==> src/rtl/fetch_buffer.sv <==
// fetch_buffer: single-outstanding instruction fetcher feeding a DEPTH-entry
// in-order queue toward decode; a redirect flushes the queue and refetches.
module fetch_buffer #(
    parameter int unsigned      DATAW     = 32,
    parameter logic [DATAW-1:0] BASE_ADDR = 32'h01000000,
    parameter int unsigned      DEPTH     = 4
) (
    input  logic             clock,
    input  logic             reset,
    output logic [DATAW-1:0] imem_addr,
    output logic             imem_req,
    input  logic             imem_gnt,
    input  logic             imem_rvalid,
    input  logic [DATAW-1:0] imem_rdata,
    input  logic             redirect,
    input  logic [DATAW-1:0] redirect_pc,
    input  logic             dec_ready,
    output logic             fd_valid,
    output logic [DATAW-1:0] fd_instr,
    output logic [DATAW-1:0] fd_pc
);

    localparam int unsigned      PTRW = $clog2(DEPTH);
    localparam int unsigned      CNTW = PTRW + 1;
    localparam logic [DATAW-1:0] NOP  = DATAW'(32'h00000013);

    // WAIT: one request outstanding; DROP: outstanding but its response is stale.
    typedef enum logic [1:0] {
        FETCH_IDLE,
        FETCH_WAIT,
        FETCH_DROP
    } fetch_state_t;

    fetch_state_t     state, state_next;
    logic [DATAW-1:0] fpc;
    logic [DATAW-1:0] pend_pc;
    logic [PTRW-1:0]  head, tail;
    logic [CNTW-1:0]  count;
    logic [DATAW-1:0] pc_q    [DEPTH];
    logic [DATAW-1:0] instr_q [DEPTH];

    logic grant;
    logic push;
    logic pop;
    logic unused_pc_lsbs;

    assign unused_pc_lsbs = &{1'b0, redirect_pc[1:0]};

    // NOTE: sequential state uses non-blocking assignments only.
    always_ff @(posedge clock) begin
        if (reset) state <= FETCH_IDLE;
        else       state <= state_next;
    end

    // NOTE: every always_comb output gets a default first, so no latches.
    always_comb begin
        state_next = state;
        imem_req   = 1'b0;
        push       = 1'b0;
        case (state)
            FETCH_IDLE: begin
                imem_req = (count < CNTW'(DEPTH)) && !redirect && !reset;
                if (imem_req && imem_gnt) state_next = FETCH_WAIT;
            end
            FETCH_WAIT: begin
                if (imem_rvalid) begin
                    state_next = FETCH_IDLE;
                    push       = !redirect;
                end else if (redirect) begin
                    state_next = FETCH_DROP;
                end
            end
            FETCH_DROP: begin
                if (imem_rvalid) state_next = FETCH_IDLE;
            end
            default: state_next = FETCH_IDLE;
        endcase
    end

    assign grant     = imem_req && imem_gnt;
    assign pop       = fd_valid && dec_ready && !redirect;
    assign imem_addr = fpc;

    always_ff @(posedge clock) begin
        if (reset) begin
            fpc     <= BASE_ADDR;
            pend_pc <= '0;
            head    <= '0;
            tail    <= '0;
            count   <= '0;
        end else if (redirect) begin
            fpc   <= {redirect_pc[DATAW-1:2], 2'b00};
            head  <= '0;
            tail  <= '0;
            count <= '0;
        end else begin
            if (grant) begin
                pend_pc <= fpc;
                fpc     <= fpc + DATAW'(4);
            end
            if (push) tail <= tail + PTRW'(1);
            if (pop)  head <= head + PTRW'(1);
            if (push && !pop)      count <= count + CNTW'(1);
            else if (pop && !push) count <= count - CNTW'(1);
        end
    end

    // NOTE: queue storage is not reset; count alone decides what is visible.
    always_ff @(posedge clock) begin
        if (push && !reset) begin
            pc_q[tail]    <= pend_pc;
            instr_q[tail] <= imem_rdata;
        end
    end

    assign fd_valid = (count != '0);
    assign fd_pc    = fd_valid ? pc_q[head]    : '0;
    assign fd_instr = fd_valid ? instr_q[head] : NOP;

endmodule

==> config.mk <==
export PLATFORM = ihp-sg13g2
export DESIGN_NAME = fetch_buffer
export DESIGN_NICKNAME = d
export VERILOG_FILES = /design/src/rtl/fetch_buffer.sv
export SDC_FILE = /design/constraint.sdc
export NUM_CORES = 1
export LEC_CHECK = 0
export ABC_AREA = 1
export BUFFER_PORTS_ARGS = -buffer_cell sg13g2_buf_2
export CAP_MARGIN = 25
export CORE_MARGIN = 20
export CORE_UTILIZATION = 30
export CTS_CLUSTER_SIZE = 5
export DETAILED_ROUTE_END_ITERATION = 16
export HOLD_SLACK_MARGIN = 0.1
export PLACE_DENSITY = 0.57
export SETUP_SLACK_MARGIN = 0.15
export SLEW_MARGIN = 5
export SYNTH_ARGS = -nofsm -noshare
export SYNTH_HDL_FRONTEND = slang
export SYNTH_SLANG_ARGS = --single-unit
export TNS_END_PERCENT = 10
==> constraint.sdc <==
create_clock -name clock -period 1.85 [get_ports clock]
set_clock_uncertainty 0.2 [all_clocks]
set_input_delay 0.0925 -clock clock [delete_from_list [all_inputs] [get_ports clock]]
set_output_delay 0.0925 -clock clock [all_outputs]
set_load 0.02 [all_outputs]
Yosys cells after proc, flatten, opt, wreduce, memory -nomap -nowiden
Memories as Yosys holds them, arrays and structs flattened. A register that Yosys moved wholly into a read port is not among the register bits.
Index checks and enable logic that the tools add are counted.

operators by class
  $add $sub $neg = 5
  equal/unequal tests = 5
  shift operators = 0
  reduce and logical (&&, ||, !) cells = 20
  order comparisons = 1
  bitwise gates (word level) = 1
  div/mod/pow operators = 0
  multiply operators = 0
  mux-type cells = 20

operators by type and width
  operator                                            number
  2-to-1 mux 32 bit                                   4
  adder 32 x 3 -> 32 bit (second input constant)      1
  2-to-1 mux 2 bit                                    8
  logical AND 1 bit                                   9
  2-to-1 mux 3 bit                                    2
  case mux 2 bit (3 select lines)                     1
  2-to-1 mux 1 bit                                    5
  adder 2 x 1 -> 2 bit (second input constant)        2
  zero test 1 bit                                     4
  != test 2 bit (second input constant)               2
  nonzero test 2 bit                                  2
  adder 3 x 1 -> 3 bit (second input constant)        1
  less-than comparator 3 bit (second input constant)  1
  != test 3 bit (second input constant)               1
  AND reduction 3 bit                                 1
  nonzero test 3 bit                                  1
  subtractor 3 x 1 -> 3 bit (second input constant)   1
  == test 2 x 1 -> 1 bit (second input constant)      1
  == test 2 bit (second input constant)               1
  zero test 2 bit                                     1
  AND reduction 2 bit                                 1
  OR reduction 2 bit                                  1
  inverter 1 bit                                      1

word-level totals
  bits in writable memories = 256
  bits in registers = 73
  input bits = 70
  bits in latches = 0
  memories kept = 2
  bits in read-only memories = 0

memory list
  memory   depth  width  read ports  clocked after memory_dff  write ports  RTL line  RTL
  instr_q  4      32     1           1                         1            40        logic [DATAW-1:0] instr_q [DEPTH];
  pc_q     4      32     1           1                         1            39        logic [DATAW-1:0] pc_q [DEPTH];

Logic depth before layout (Yosys ltp)
Gate-level depths: netlist of the first run.

  word-level depth = 7
  mapped depth = 14
  gate-level depth less buffers = 13

Worst setup path before layout of the first run
OpenSTA, ideal clock, no wires.

  kind = reg2reg
  start = register fpc[3], in the netlist imem_addr[3]
  end = register fpc[29], in the netlist imem_addr[29]
  stages on the path, launching flop included = 14
  buffers on the path = 1
  setup time = 0.124 ns
  slack = -0.237 ns
  arrival time = 1.762 ns
  cells stage by stage = dfrbpq_1 > nand2_2 > nor3_2 > nand4_1 > nor3_2 > nand4_1 > nor3_2 > nand4_1 > buf_4 > nor3_2 > nand3_1 > nand2_1 > nand2_2 > a21oi_2

between the ends
  word-level cells in the longest chain between the ends = 3

ends and longest elaborated chain
  what                    RTL line  RTL
  from (decl)             35        logic [DATAW-1:0] fpc;
  from (signal assigned)  92        fpc <= {redirect_pc[DATAW-1:2], 2'b00};
  from (signal assigned)  99        fpc <= fpc + DATAW'(4);
  adder 32 x 3 -> 32 bit  99
  2-to-1 mux 32 bit       97        if (grant) begin
  2-to-1 mux 32 bit       91        end else if (redirect) begin

Every way passes these cells. The select of a mux whose other input is x is not followed.
A chain may end at the register's enable or synchronous reset.

Worst setup path in the final report of the first run
  start = register fpc[3], in the netlist imem_addr[3]
  end = register fpc[31], in the netlist imem_addr[31]

The elaborated chain is that of the path after synthesis.

==> parameters.txt, run 1 <==
Parameter                              Value

Synthesis
  Netlist Area Pre-Place ... 27,400 sq um
  Ys flop type ... dfrbpq_1
  Most frequent cell after synthesis ... o21ai_1
  Number of warnings reported in the yosys synthesis log ... 1
  Distinct cells, synth ... 28
  Syn Area/Cell ... 15.68 sq um
  Synthesized instance count ... 1,748
  Share of the yosys chip area belonging to registers ... 0.5703
  Most instantiated cells after synthesis ... o21ai_1, dfrbpq_1, nand2_1, a21oi_1, inv_1
  Number of synthesized register bits ... 319
  Cell types occupying the most area after synthesis ... dfrbpq_1, o21ai_1, nand2_1, a21oi_1, nand2b_1
  Fraction of post-synthesis cell area in the top cell type by area ... 0.5703
  Cell taking the most area after synthesis ... dfrbpq_1

Finish
  Total Nets Final ... 2,760
  Area of the multi-input gates ... 10,190 sq um
  Layout Cells excl Fill ... 2,695
  Antenna cell count ... 0
  Syn-to-layout area delta ... 52.24%
  Fraction of layout instances using a drive strength above 1 ... 0.1622
  Fill cell total of the finished layout ... 5,339
  FF/Latch Area ... 15,640 sq um

Critical path
  Critical path arrival ... 2000 ps
  Crit-path most repeated cell ... nor3_2
  Critical path, cell by cell ... nand2_2 -> nor3_2 -> nand4_1 -> nor3_2 -> nand4_1 -> buf_2 -> nor3_2 -> nand4_1 -> buf_1 -> nor3_2 -> buf_8 -> nand3_1 -> nand2_1 -> nor2b_1 -> nor2_2 -> nor2b_1
  Path depth of the worst reg2reg path ... 16
  Critical path launch point ... imem_addr[3]$_SDFFE_PP0P_
  Highest cell delay on the worst timing path ... 180 ps
  Worst-path maximum fanout ... 7
  Worst Setup Path Type ... flip-flop to flip-flop
  Element type at the critical path end ... flip-flop
  Flop2flop setup slack ... -130 ps
  Startpoint type of the worst setup path ... flip-flop
  Endpoint of the worst register-to-register path ... imem_addr[31]$_SDFFE_PP0P_
  Required time worst endpoint ... 1860 ps
  Crit Reg-Reg Startpoint ... imem_addr[3]$_SDFFE_PP0P_
  Setup crit end ... imem_addr[31]$_SDFFE_PP0P_
  Slowest cell on the critical path ... dfrbpq_2

Timing
  Upper clock frequency limit ... 0.5040 GHz
  Number of failing setup endpoints in the final timing report ... 7
  Normalized max-slew margin ... 0.8620
  Unrepaired setup endpoints after global routing ... true
  Worst-Margin Slew ... 346.1 ps
  Number of max-fanout violations in the final report ... 1
  Ratio of final minimum period to clock period ... 1.072
  Final worst-path setup slack ... -134.1 ps
  Number of max-slew violations in the final report ... 0
  Number of endpoints with negative hold slack in the final report ... 0
  Shortest clock period the worst path allows after layout ... 1984 ps

Drt
  Average wire per cell in the routed design ... 23.08 microns
  Total DRC errors in the routed layout ... 0
  Remaining number of nets flagged by the antenna check after routing ... 0
  Number of optimization iterations in the first detailed-route pass ... 4
  Amount of wire on Metal4 after detailed routing ... 404 microns
  Wire length the detailed router placed on Metal2 ... 32.90 mm
  Vias per cell ... 5.171
  DR top layer ... Metal4
  Post-detailed-routing wire length ... 62.21 mm
  Drt initial violations ... 648
  Count of vias placed by the detailed router ... 13,935
  Routed length on Metal3 ... 28.90 mm

Clock network
  TritonCTS clock tree ... built
  Number of buffers on the longest clock path ... 3
  CTS sink cnt ... 319
  TritonCTS buffer count ... 81
  Worst-Skew Late Latency ... 340 ps
  Post-CTS clock slew at the launch and capture registers of the worst setup and hold paths ... 20 ps
  # H-tree levels ... 4
  Buffer cell driving the clock tree root ... buf_16

GRT
  Total routing usage reported by global routing ... 0.06866
  Grt total ovfl ... 0
  Pin count of the biggest net entering global routing ... 17
  Initial antenna violation count ... 0
  Wire length of the first global-routing pass ... 95.85 mm
  Via count of the first global-routing pass ... 14,701

Placement
  DP HPWL ... 43.80 mm
  GP Congestion ... 0.5293
  Buffers added on ports ... 161
  Place WS ... -156.7 ps
  Placed instance count ... 2,333

Pwr
  Static leakage ... 3349 nW
  Power Dens Cells ... 476.1 nW/um^2
  Peak supply drop ... 0.01813 V

Floorplan
  Well-tap cell count ... 0
  Number of top-level pins ... 168
  Starting density of the core ... 0.3039
  Standard cell core area ... 90,160 sq um
  Die height ... 342.2 microns
  Total number of placement rows ... 79
  Die Footprint ... 117,100 sq um
  Width of the die ... 342.2 microns

Hold path
  Worst min-delay path class ... flip-flop to flip-flop

Flow run
  Number of violations of the max-capacitance limit ... 0

Status
  Run status ... finished, violations left
  Violations in the final reports ... fanout limit, setup timing
[worst min-delay path by stage]
stage | start | end | slack, ps | cells after the start
global route | redirect_pc[29] | imem_addr[29]$_SDFFE_PP0P_ | 100 | 4
CTS | pc_q[3][16]$_DFFE_PP_ | pc_q[3][16]$_DFFE_PP_ | 100 | 2
global placement | instr_q[0][5]$_DFFE_PP_ | instr_q[0][5]$_DFFE_PP_ | 80 | 2
detailed placement | pc_q[0][3]$_DFFE_PP_ | pc_q[0][3]$_DFFE_PP_ | 80 | 2
finish | pc_q[1][7]$_DFFE_PP_ | pc_q[1][7]$_DFFE_PP_ | 90 | 2
floorplan | redirect_pc[2] | imem_addr[2]$_SDFFE_PP0P_ | 40 | 2
[where the power goes]
part,internal [W],switching (W)
combinational,0.000539,0.000518
clock,0.00638,0.00259
sequential,0.00974,0.0000948
total,0.0167,0.00320
[cell type report]
| class | instances | share of cell area |
|---|---|---|
| clock buffers | 87 | 0.08912 |
| tie cells | 323 | 0.05619 |
| repair buffers | 673 | 0.2135 |
| inverters | 162 | 0.02188 |
| clock inverters | 1 | 0.0001305 |
| multi-input cells | 1130 | 0.2442 |
| flip-flops and latches | 319 | 0.3750 |
[layout by cell type, fill, tap and decap left out, drive strengths merged, types with 3 or more instances in the layout]
| cell | instances |
|---|---|
| buf | 506 |
| o21ai | 362 |
| tiehi | 319 |
| dfrbpq | 319 |
| nand2 | 281 |
| dlygate4sd3 | 254 |
| a21oi | 181 |
| inv | 163 |
| nand2b | 129 |
| nand3 | 88 |
| a22oi | 27 |
| nor2 | 24 |
| nor3 | 16 |
| nor2b | 5 |
| xor2 | 4 |
| nand4 | 4 |
| tielo | 4 |
| a21o | 3 |
| xnor2 | 3 |
[through the flow]
stage	area, sq um	power (W)	setup TNS, ps	util	hold slack, ps
final	41720	0.01986	-710.4	0.4627	93.07
after global routing	41720	0.02045	-1915	0.4627	100.7
after CTS	40280	0.01993	-747.2	0.4468	100.0
after detailed placement	32090	0.01063	-952.1	0.3560	79.71
after global placement	32090	0.01062	-700.8	0.3560	75.36
after floorplan	29740	0.01038	-1123	-	37.72
[flip-flops by register name, summed over array words and instances (netlist names), named ones only]
name	count
state	2
imem_addr	30
count	3
head	2
tail	2
pc_q	120
instr_q	128
pend_pc	30
[metal layers]
layer / vias up / global-route usage
Metal1: 7653 / -
Metal3: 94 / 0.1185
Metal2: 6188 / 0.1599
Metal5: - / 0
Metal4: 0 / 0
[repair_timing]
action	in CTS	in global routing
resized for setup	86	179
setup buffers	12	8
hold buffers	247	7
hold endpoints to repair	274	13
pin swaps	8	38
setup endpoints to repair	77	291
[cells by family after synthesis]
kind of cell,after synthesis,share of synthesized area
buffers and inverters,297,0.06900
AOI/OAI and AO/OA,575,0.1931
other,2,0.0005298
xor gates and xnor gates,7,0.003708
DFF,319,0.5703
and+or+nand+nor,548,0.1633
[critical path: cells and delay by family (launching register included)]
kind | cells | cell delay (ps)
simple gates | 13 | 1150
buf+inv | 3 | 340
flops | 1 | 180
No activity file was read; power rests on OpenSTA's default activity.
==> run 2: changes to the inputs <==
--- a/config.mk
+++ b/config.mk
@@ -19,4 +19,3 @@
 export SYNTH_ARGS = -nofsm -noshare
 export SYNTH_HDL_FRONTEND = slang
 export SYNTH_SLANG_ARGS = --single-unit
-export TNS_END_PERCENT = 10
==> constraint.sdc (replaced) <==
create_clock -name clock -period 1.85 [get_ports clock]
set_clock_uncertainty 0.2 [all_clocks]
set_input_delay 0.0925 -clock clock [delete_from_list [all_inputs] [get_ports clock]]
set_output_delay 0.0925 -clock clock [all_outputs]
set_load 0.005 [all_outputs]
==> run 2 against run 1 <==
  * The flow still finishes with violations (fanout limit, setup timing)
  * Count of clock-buffer cells in the layout decreased by 3
  * Hold slack improved by 1.9 ps
  * Die area unchanged
  * Sequential power about the same
  * Clock power about the same
  * Final cell count decreased by 0.19%
  * First-iteration DRC count decreased by 16%
  * Design area decreased by 3.1%
  * Sequential share of layout area increased by 1.2 points
  * Total power decreased by 0.45%
==> parameters.txt, run 2 (synthesized netlist as in run 1, its figures left out) <==
Parameter                              Value

GRT
  Grt total ovfl ... 0 (unchanged)
  Wire length of the first global-routing pass ... 95.70 mm (was 95.85 mm)
  Total routing usage reported by global routing ... 0.06788 (was 0.06866)
  Via count of the first global-routing pass ... 14,820 (was 14,701)
  Pin count of the biggest net entering global routing ... 17 (unchanged)
  Initial antenna violation count ... 0 (unchanged)

Timing
  Tightest hold margin ... 94.95 ps (was 93.07 ps)
  Number of failing setup endpoints in the final timing report ... 9 (was 7)
  Shortest clock period the worst path allows after layout ... 1992 ps (was 1984 ps)
  Setup TNS ... -868.2 ps (was -710.4 ps)
  Number of max-fanout violations in the final report ... 1 (unchanged)
  Ratio of final minimum period to clock period ... 1.077 (was 1.072)
  Final worst-path setup slack ... -142.0 ps (was -134.1 ps)
  Unrepaired setup endpoints after global routing ... true (unchanged)
  Upper clock frequency limit ... 0.5020 GHz (was 0.5040 GHz)
  Number of endpoints with negative hold slack in the final report ... 0 (unchanged)
  Worst-Margin Slew ... 301.0 ps (was 346.1 ps)
  Number of max-slew violations in the final report ... 0 (unchanged)
  Normalized max-slew margin ... 0.8800 (was 0.8620)

Critical path
  Startpoint type of the worst setup path ... flip-flop (unchanged)
  Flop2flop setup slack ... -140 ps (was -130 ps)
  Critical path arrival ... 1980 ps (was 2000 ps)
  Required time worst endpoint ... 1840 ps (was 1860 ps)
  Endpoint of the worst register-to-register path ... imem_addr[30]$_SDFFE_PP0P_ (was imem_addr[31]$_SDFFE_PP0P_)
  Worst-path maximum fanout ... 6 (was 7)
  Path depth of the worst reg2reg path ... 15 (was 16)
  Element type at the critical path end ... flip-flop (unchanged)
  Crit Reg-Reg Startpoint ... imem_addr[3]$_SDFFE_PP0P_ (unchanged)
  Worst Setup Path Type ... flip-flop to flip-flop (unchanged)

Finish
  Leading cell type in the layout, fill and taps excluded ... o21ai_1 (unchanged)
  Register with the highest flop count ... instr_q (unchanged)
  Syn-to-layout area delta ... 47.50% (was 52.24%)
  Final design utilization ... 0.4483 (was 0.4627)
  Layout Cells excl Fill ... 2,690 (was 2,695)
  Number of flip-flops in the largest register ... 128 (unchanged)
  Antenna cell count ... 0 (unchanged)
  Highest-count cells in the layout ignoring fill and taps ... o21ai_1, tiehi, dfrbpq_1 (unchanged)
  Fraction of layout instances using a drive strength above 1 ... 0.1405 (was 0.1622)
  Total Nets Final ... 2,758 (was 2,760)
  Largest registers ... instr_q (128), pc_q (120) (unchanged)

Floorplan
  Die height ... 342.2 microns (unchanged)
  Width of the die ... 342.2 microns (unchanged)
  Starting density of the core ... 0.3039 (unchanged)
  Standard cell core area ... 90,160 sq um (unchanged)
  Well-tap cell count ... 0 (unchanged)
  Number of top-level pins ... 168 (unchanged)
  Die Footprint ... 117,100 sq um (unchanged)
  Total number of placement rows ... 79 (unchanged)

Placement
  DP HPWL ... 43.73 mm (was 43.80 mm)
  GP Congestion ... 0.5349 (was 0.5293)
  Placed instance count ... 2,346 (was 2,333)
  Buffers added on ports ... 161 (unchanged)

Clock network
  # H-tree levels ... 4 (unchanged)
  Number of buffers on the longest clock path ... 3 (unchanged)
  TritonCTS clock tree ... built (unchanged)
  Worst-Skew Late Latency ... 310 ps (was 340 ps)
  Post-CTS clock slew at the launch and capture registers of the worst setup and hold paths ... 20 ps (about the same)
  CTS sink cnt ... 319 (unchanged)
  TritonCTS buffer count ... 81 (unchanged)
  Buffer cell driving the clock tree root ... buf_16 (unchanged)

Hold path
  Capture endpoint of the worst hold path ... instr_q[1][18]$_DFFE_PP_ (was pc_q[1][7]$_DFFE_PP_)
  Depth of the worst hold-timing path ... 2 (unchanged)
  Worst min-delay path class ... flip-flop to flip-flop (unchanged)
  Launch instance of the worst min-delay path ... instr_q[1][18]$_DFFE_PP_ (was pc_q[1][7]$_DFFE_PP_)

Drt
  Post-detailed-routing wire length ... 61.16 mm (was 62.21 mm)
  Remaining number of nets flagged by the antenna check after routing ... 0 (unchanged)
  Total DRC errors in the routed layout ... 0 (unchanged)
  Drt initial violations ... 545 (was 648)
  Number of optimization iterations in the first detailed-route pass ... 5 (was 4)
  Count of vias placed by the detailed router ... 13,946 (was 13,935)
  Vias per cell ... 5.184 (was 5.171)
  Average wire per cell in the routed design ... 22.74 microns (was 23.08 microns)

Pwr
  Peak supply drop ... 0.009739 V (was 0.01813 V)
  Power Dens Cells ... 489.3 nW/um^2 (was 476.1 nW/um^2)
  Static leakage ... 3394 nW (was 3349 nW)

Status
  Violations in the final reports ... fanout limit, setup timing (unchanged)
  Run status ... finished, violations left (unchanged)

Flow run
  Number of violations of the max-capacitance limit ... 0 (unchanged)
-- run 2: cell type report --
type / count / area [sq um]
inverter: 162 / 892.7
sequential: 319 / 15640
multi-input combinational: 1130 / 9995
tie: 323 / 2344
clock inverter: 1 / 5.443
clock buffer: 84 / 3696
timing repair buffer: 671 / 7845
fill: 5406 / 49740
-- run 2: worst max-delay path: stages, from the launching register on --
cell,delay [ps]
dfrbpq_2,180
nand2_2,60
nor3_2,90
nand4_1,150
nor3_2,110
nand4_1,130
buf_2,120
nor3_2,100
nand4_1,130
buf_2,120
nor3_2,90
buf_8,100
nand3_1,90
buf_1,100
nand3_1,40
a21oi_1,60
-- run 2: power by group --
| part | total [W] | switching [W] | internal, W |
|---|---|---|---|
| Sequential | 0.00983 | 0.0000934 | 0.00974 |
| Combinational | 0.00100 | 0.000484 | 0.000517 |
| Clock | 0.00894 | 0.00258 | 0.00636 |
-- run 2: per-layer routing --
layer / track usage / up-vias / wire (microns)
Metal1: - / 7623 / -
Metal2: 0.1586 / 6179 / 31770
Metal3: 0.1161 / 144 / 28600
Metal4: 0.0008338 / 0 / 785
Metal5: 0 / - / 0
-- run 2: how the worst max path moves through the flow --
stage	start	to	slack [ps]	cells after the start
after global routing	imem_addr[3]$_SDFFE_PP0P_	imem_addr[30]$_SDFFE_PP0P_	-270	15
after floorplan	imem_addr[3]$_SDFFE_PP0P_	imem_addr[29]$_SDFFE_PP0P_	-160	13
after CTS	imem_addr[3]$_SDFFE_PP0P_	imem_addr[30]$_SDFFE_PP0P_	-100	15
final	imem_addr[3]$_SDFFE_PP0P_	imem_addr[30]$_SDFFE_PP0P_	-140	15
after global placement	imem_addr[3]$_SDFFE_PP0P_	imem_addr[30]$_SDFFE_PP0P_	-110	14
after detailed placement	imem_addr[3]$_SDFFE_PP0P_	imem_addr[30]$_SDFFE_PP0P_	-130	14
-- run 2: repair_timing --
item	4_1_cts	5_1_grt
setup buffers	7	9
gates resized for setup	59	55
hold endpoints to repair	276	0
cloned	0	0
pin swaps	2	8
setup endpoints to repair	79	174
hold buffers	243	0
-- run 2: stage by stage --
| stage | cell area [sq um] | setup WS [ps] | power [W] |
|---|---|---|---|
| 6_report | 40420 | -142.0 | 0.01977 |
| 5_1_grt | 40420 | -274.4 | 0.02034 |
| 4_1_cts | 40150 | -97.35 | 0.01987 |
| 3_5_place_dp | 32230 | -130.8 | 0.01062 |
| 3_3_place_gp | 32230 | -108.2 | 0.01060 |
| 2_1_floorplan | 29740 | -160.9 | 0.01035 |
==> run 3: changes to the inputs <==
--- a/config.mk
+++ b/config.mk
@@ -5,7 +5,7 @@
 export SDC_FILE = /design/constraint.sdc
 export NUM_CORES = 1
 export LEC_CHECK = 0
-export ABC_AREA = 1
+export ABC_AREA = 0
 export BUFFER_PORTS_ARGS = -buffer_cell sg13g2_buf_2
 export CAP_MARGIN = 25
 export CORE_MARGIN = 20
==> run 3 against run 2 <==
  * The flow finishes with violations (fanout limit)
  * Design area is 10% lower
  * Largest cell class unchanged
  * Worst setup slack better by 360 ps
  * Count of clock-buffer cells in the layout is 3 lower
  * Global-route usage down 0.63 points
  * Flip-flop and latch count unchanged
  * Critical path depth down 9
  * Via count down 29%
  * Critical endpoint is now state[0]$_SDFFE_PP0P_
  * Critical path type unchanged
==> parameters.txt, run 3 <==
Parameter                              Value

Finish
  Number of flip-flops in the largest register ... 128 (unchanged)
  Antenna cell count ... 0 (unchanged)
  Fraction of layout instances using a drive strength above 1 ... 0.1743 (was 0.1405)
  Register with the highest flop count ... instr_q (unchanged)
  Syn-to-layout area delta ... 34.40% (was 47.50%)
  Leading cell type in the layout, fill and taps excluded ... tiehi (was o21ai_1)
  Layout Cells excl Fill ... 1,807 (was 2,690)
  Largest registers ... instr_q (128), pc_q (120) (unchanged)
  Fill cell total of the finished layout ... 5,153 (was 5,406)
  Highest-count cells in the layout ignoring fill and taps ... tiehi, dfrbpq_1, mux2_1 (was o21ai_1, tiehi, dfrbpq_1)
  Final design utilization ... 0.4109 (was 0.4483)
  Total Nets Final ... 1,878 (was 2,758)

Timing
  Shortest clock period the worst path allows after layout ... 1631 ps (was 1992 ps)
  Worst-Margin Slew ... 297.3 ps (was 301.0 ps)
  Number of failing setup endpoints in the final timing report ... 0 (was 9)
  Upper clock frequency limit ... 0.6130 GHz (was 0.5020 GHz)
  Ratio of final minimum period to clock period ... 0.8817 (was 1.077)
  Setup TNS ... 0 ps (was -868.2 ps)
  Number of max-slew violations in the final report ... 0 (unchanged)
  Number of endpoints with negative hold slack in the final report ... 0 (unchanged)
  Number of max-fanout violations in the final report ... 1 (unchanged)
  Unrepaired setup endpoints after global routing ... true (unchanged)
  Normalized max-slew margin ... 0.8814 (was 0.8800)

Drt
  Number of optimization iterations in the first detailed-route pass ... 4 (was 5)
  Routed length on Metal3 ... 25.86 mm (was 28.60 mm)
  Count of vias placed by the detailed router ... 9,860 (was 13,946)
  Total DRC errors in the routed layout ... 0 (unchanged)
  Remaining number of nets flagged by the antenna check after routing ... 0 (unchanged)
  DR top layer ... Metal5 (was Metal4)
  Average wire per cell in the routed design ... 30.03 microns (was 22.74 microns)
  Wire length the detailed router placed on Metal2 ... 28.16 mm (was 31.77 mm)
  Vias per cell ... 5.457 (was 5.184)
  Drt initial violations ... 243 (was 545)
  Amount of wire on Metal4 after detailed routing ... 236 microns (was 785 microns)
  Post-detailed-routing wire length ... 54.26 mm (was 61.16 mm)

Pwr
  Peak supply drop ... 0.01168 V (was 0.009739 V)
  Power Dens Cells ... 532.0 nW/um^2 (was 489.3 nW/um^2)
  Static leakage ... 3533 nW (was 3394 nW)

Clock network
  Number of buffers on the longest clock path ... 3 (unchanged)
  TritonCTS clock tree ... built (unchanged)
  Worst-Skew Late Latency ... 310 ps (about the same)
  TritonCTS buffer count ... 81 (unchanged)
  CTS sink cnt ... 319 (unchanged)
  # H-tree levels ... 4 (unchanged)
  Post-CTS clock slew at the launch and capture registers of the worst setup and hold paths ... 20 ps (about the same)
  Buffer cell driving the clock tree root ... buf_16 (unchanged)

Floorplan
  Width of the die ... 340.2 microns (was 342.2 microns)
  Number of top-level pins ... 168 (unchanged)
  Die Footprint ... 115,800 sq um (was 117,100 sq um)
  Standard cell core area ... 88,450 sq um (was 90,160 sq um)
  Starting density of the core ... 0.3057 (was 0.3039)
  Die height ... 340.2 microns (was 342.2 microns)
  Well-tap cell count ... 0 (unchanged)
  Total number of placement rows ... 78 (was 79)

GRT
  Total routing usage reported by global routing ... 0.06158 (was 0.06788)
  Grt total ovfl ... 0 (unchanged)
  Wire length of the first global-routing pass ... 82.71 mm (was 95.70 mm)
  Initial antenna violation count ... 0 (unchanged)
  Via count of the first global-routing pass ... 11,257 (was 14,820)
  Pin count of the biggest net entering global routing ... 17 (unchanged)

Synthesis
  Number of warnings reported in the yosys synthesis log ... 1 (unchanged)
  Syn Area/Cell ... 24.63 sq um (was 15.68 sq um)
  Synthesized instance count ... 1,098 (was 1,748)
  Fraction of post-synthesis cell area in the top cell type by area ... 0.5779 (was 0.5703)
  Ys flop type ... dfrbpq_1 (unchanged)
  Most frequent cell after synthesis ... dfrbpq_1 (was o21ai_1)
  Netlist Area Pre-Place ... 27,040 sq um (was 27,400 sq um)
  Cell types occupying the most area after synthesis ... dfrbpq_1, mux2_1, mux4_1, nand2_1, and2_1 (was dfrbpq_1, o21ai_1, nand2_1, a21oi_1, nand2b_1)
  Number of synthesized register bits ... 319 (unchanged)
  Cell taking the most area after synthesis ... dfrbpq_1 (unchanged)
  Share of the yosys chip area belonging to registers ... 0.5779 (was 0.5703)
  Most instantiated cells after synthesis ... dfrbpq_1, mux2_1, nand2_1, and2_1, mux4_1 (was o21ai_1, dfrbpq_1, nand2_1, a21oi_1, inv_1)
  Distinct cells, synth ... 36 (was 28)

Placement
  DP HPWL ... 40.16 mm (was 43.73 mm)
  Placed instance count ... 1,625 (was 2,346)
  GP Congestion ... 0.5505 (was 0.5349)
  Buffers added on ports ... 161 (unchanged)

Critical path
  Startpoint type of the worst setup path ... flip-flop (unchanged)
  Crit-path most repeated cell ... dlygate4sd3_1 (was nor3_2)
  Element type at the critical path end ... flip-flop (unchanged)
  Required time worst endpoint ... 1840 ps (about the same)
  Worst Setup Path Type ... flip-flop to flip-flop (unchanged)
  Slowest cell on the critical path ... dlygate4sd3_1 (was dfrbpq_2)
  Worst-path maximum fanout ... 3 (was 6)
  Buffers and inverters on the worst path ... 3 (was 4)
  Critical path arrival ... 1620 ps (was 1980 ps)
  Top cell family by delay on the critical path ... buffers and inverters (was simple AND/OR/NAND/NOR gates)
  Critical path, cell by cell ... nor2b_2 -> buf_1 -> nand2b_1 -> dlygate4sd3_1 -> a21oi_1 -> dlygate4sd3_1 (was nand2_2 -> nor3_2 -> nand4_1 -> nor3_2 -> nand4_1 -> buf_2 -> nor3_2 -> nand4_1 -> buf_2 -> nor3_2 -> buf_8 -> nand3_1 -> buf_1 -> nand3_1 -> a21oi_1)
  Highest cell delay on the worst timing path ... 380 ps (was 180 ps)

Flow run
  Number of violations of the max-capacitance limit ... 0 (unchanged)

Status
  Violations in the final reports ... fanout limit (was fanout limit, setup timing)
  Run status ... finished, violations left (unchanged)

Hold path
  Worst min-delay path class ... flip-flop to flip-flop (unchanged)
==> run 3: layout make-up <==
type / instances / area (sq um) / area share
Clock buffer: 81 / 3674 / 0.1011
Clock inverter: 1 / 5.443 / 0.0001498
Inverter: 17 / 94.35 / 0.002596
Multi-Input combinational cell: 672 / 10330 / 0.2843
Sequential cell: 319 / 15630 / 0.4300
Tie cell: 323 / 2344 / 0.06450
Timing Repair Buffer: 394 / 4264 / 0.1173
==> run 3: per-stage QoR <==
step	setup slack [ps]	total power [W]	instance area, sq um	hold slack (ps)
2_1_floorplan	444.3	0.01016	29370	-48.78
3_3_place_gp	175.6	0.01037	30970	53.76
3_5_place_dp	128.3	0.01039	30970	57.44
4_1_cts	152.0	0.01946	36270	108.7
5_1_grt	112.1	0.01986	36350	120.1
6_report	218.8	0.01934	36350	112.5
==> run 3: final timing paths <==
path                                   end  slack, ps                     start  cells after the start
hold reg to reg   instr_q[2][27]$_DFFE_PP_        110  instr_q[2][27]$_DFFE_PP_                      1
setup / recovery     state[0]$_SDFFE_PP0P_        220     state[0]$_SDFFE_PP0P_                      6
hold / removal    instr_q[2][27]$_DFFE_PP_        110  instr_q[2][27]$_DFFE_PP_                      1
setup reg to reg     state[0]$_SDFFE_PP0P_        220     state[0]$_SDFFE_PP0P_                      6
==> run 3: where the power goes <==
part           total (W)  internal [W]  switching (W)
registers        0.00971       0.00962      0.0000897
clock network    0.00888       0.00634        0.00254
logic           0.000742      0.000418       0.000323
total             0.0193        0.0164        0.00295
==> run 3: kinds of logic (layout without fill, tap and decap cells) <==
kind of cell | count (synthesis) | count (layout) | synth area share
compound gates | 86 | 86 | 0.02985
xor+xnor | 30 | 30 | 0.01610
buf+inv | 105 | 493 | 0.04066
flops | 319 | 319 | 0.5779
mux | 310 | 310 | 0.2537
other cells | 2 | 323 | 0.0005367
simple gates | 246 | 246 | 0.08125
==> run 3: repair_timing <==
item / in CTS / in global routing
setup buffers: 0 / 5
pin swaps: 0 / 3
endpoints found under the hold margin: 197 / 0
endpoints found under the setup margin: 39 / 152
gates resized for setup: 6 / 19
hold buffers: 97 / 0
gates cloned: 0 / 0
==> run 3: per-layer routing <==
| metal | vias to the layer above | global-route usage |
|---|---|---|
| Metal4 | 4 | 0 |
| Metal3 | 41 | 0.1071 |
| Metal5 | - | 0 |
| Metal1 | 5352 | - |
| Metal2 | 4463 | 0.1424 |
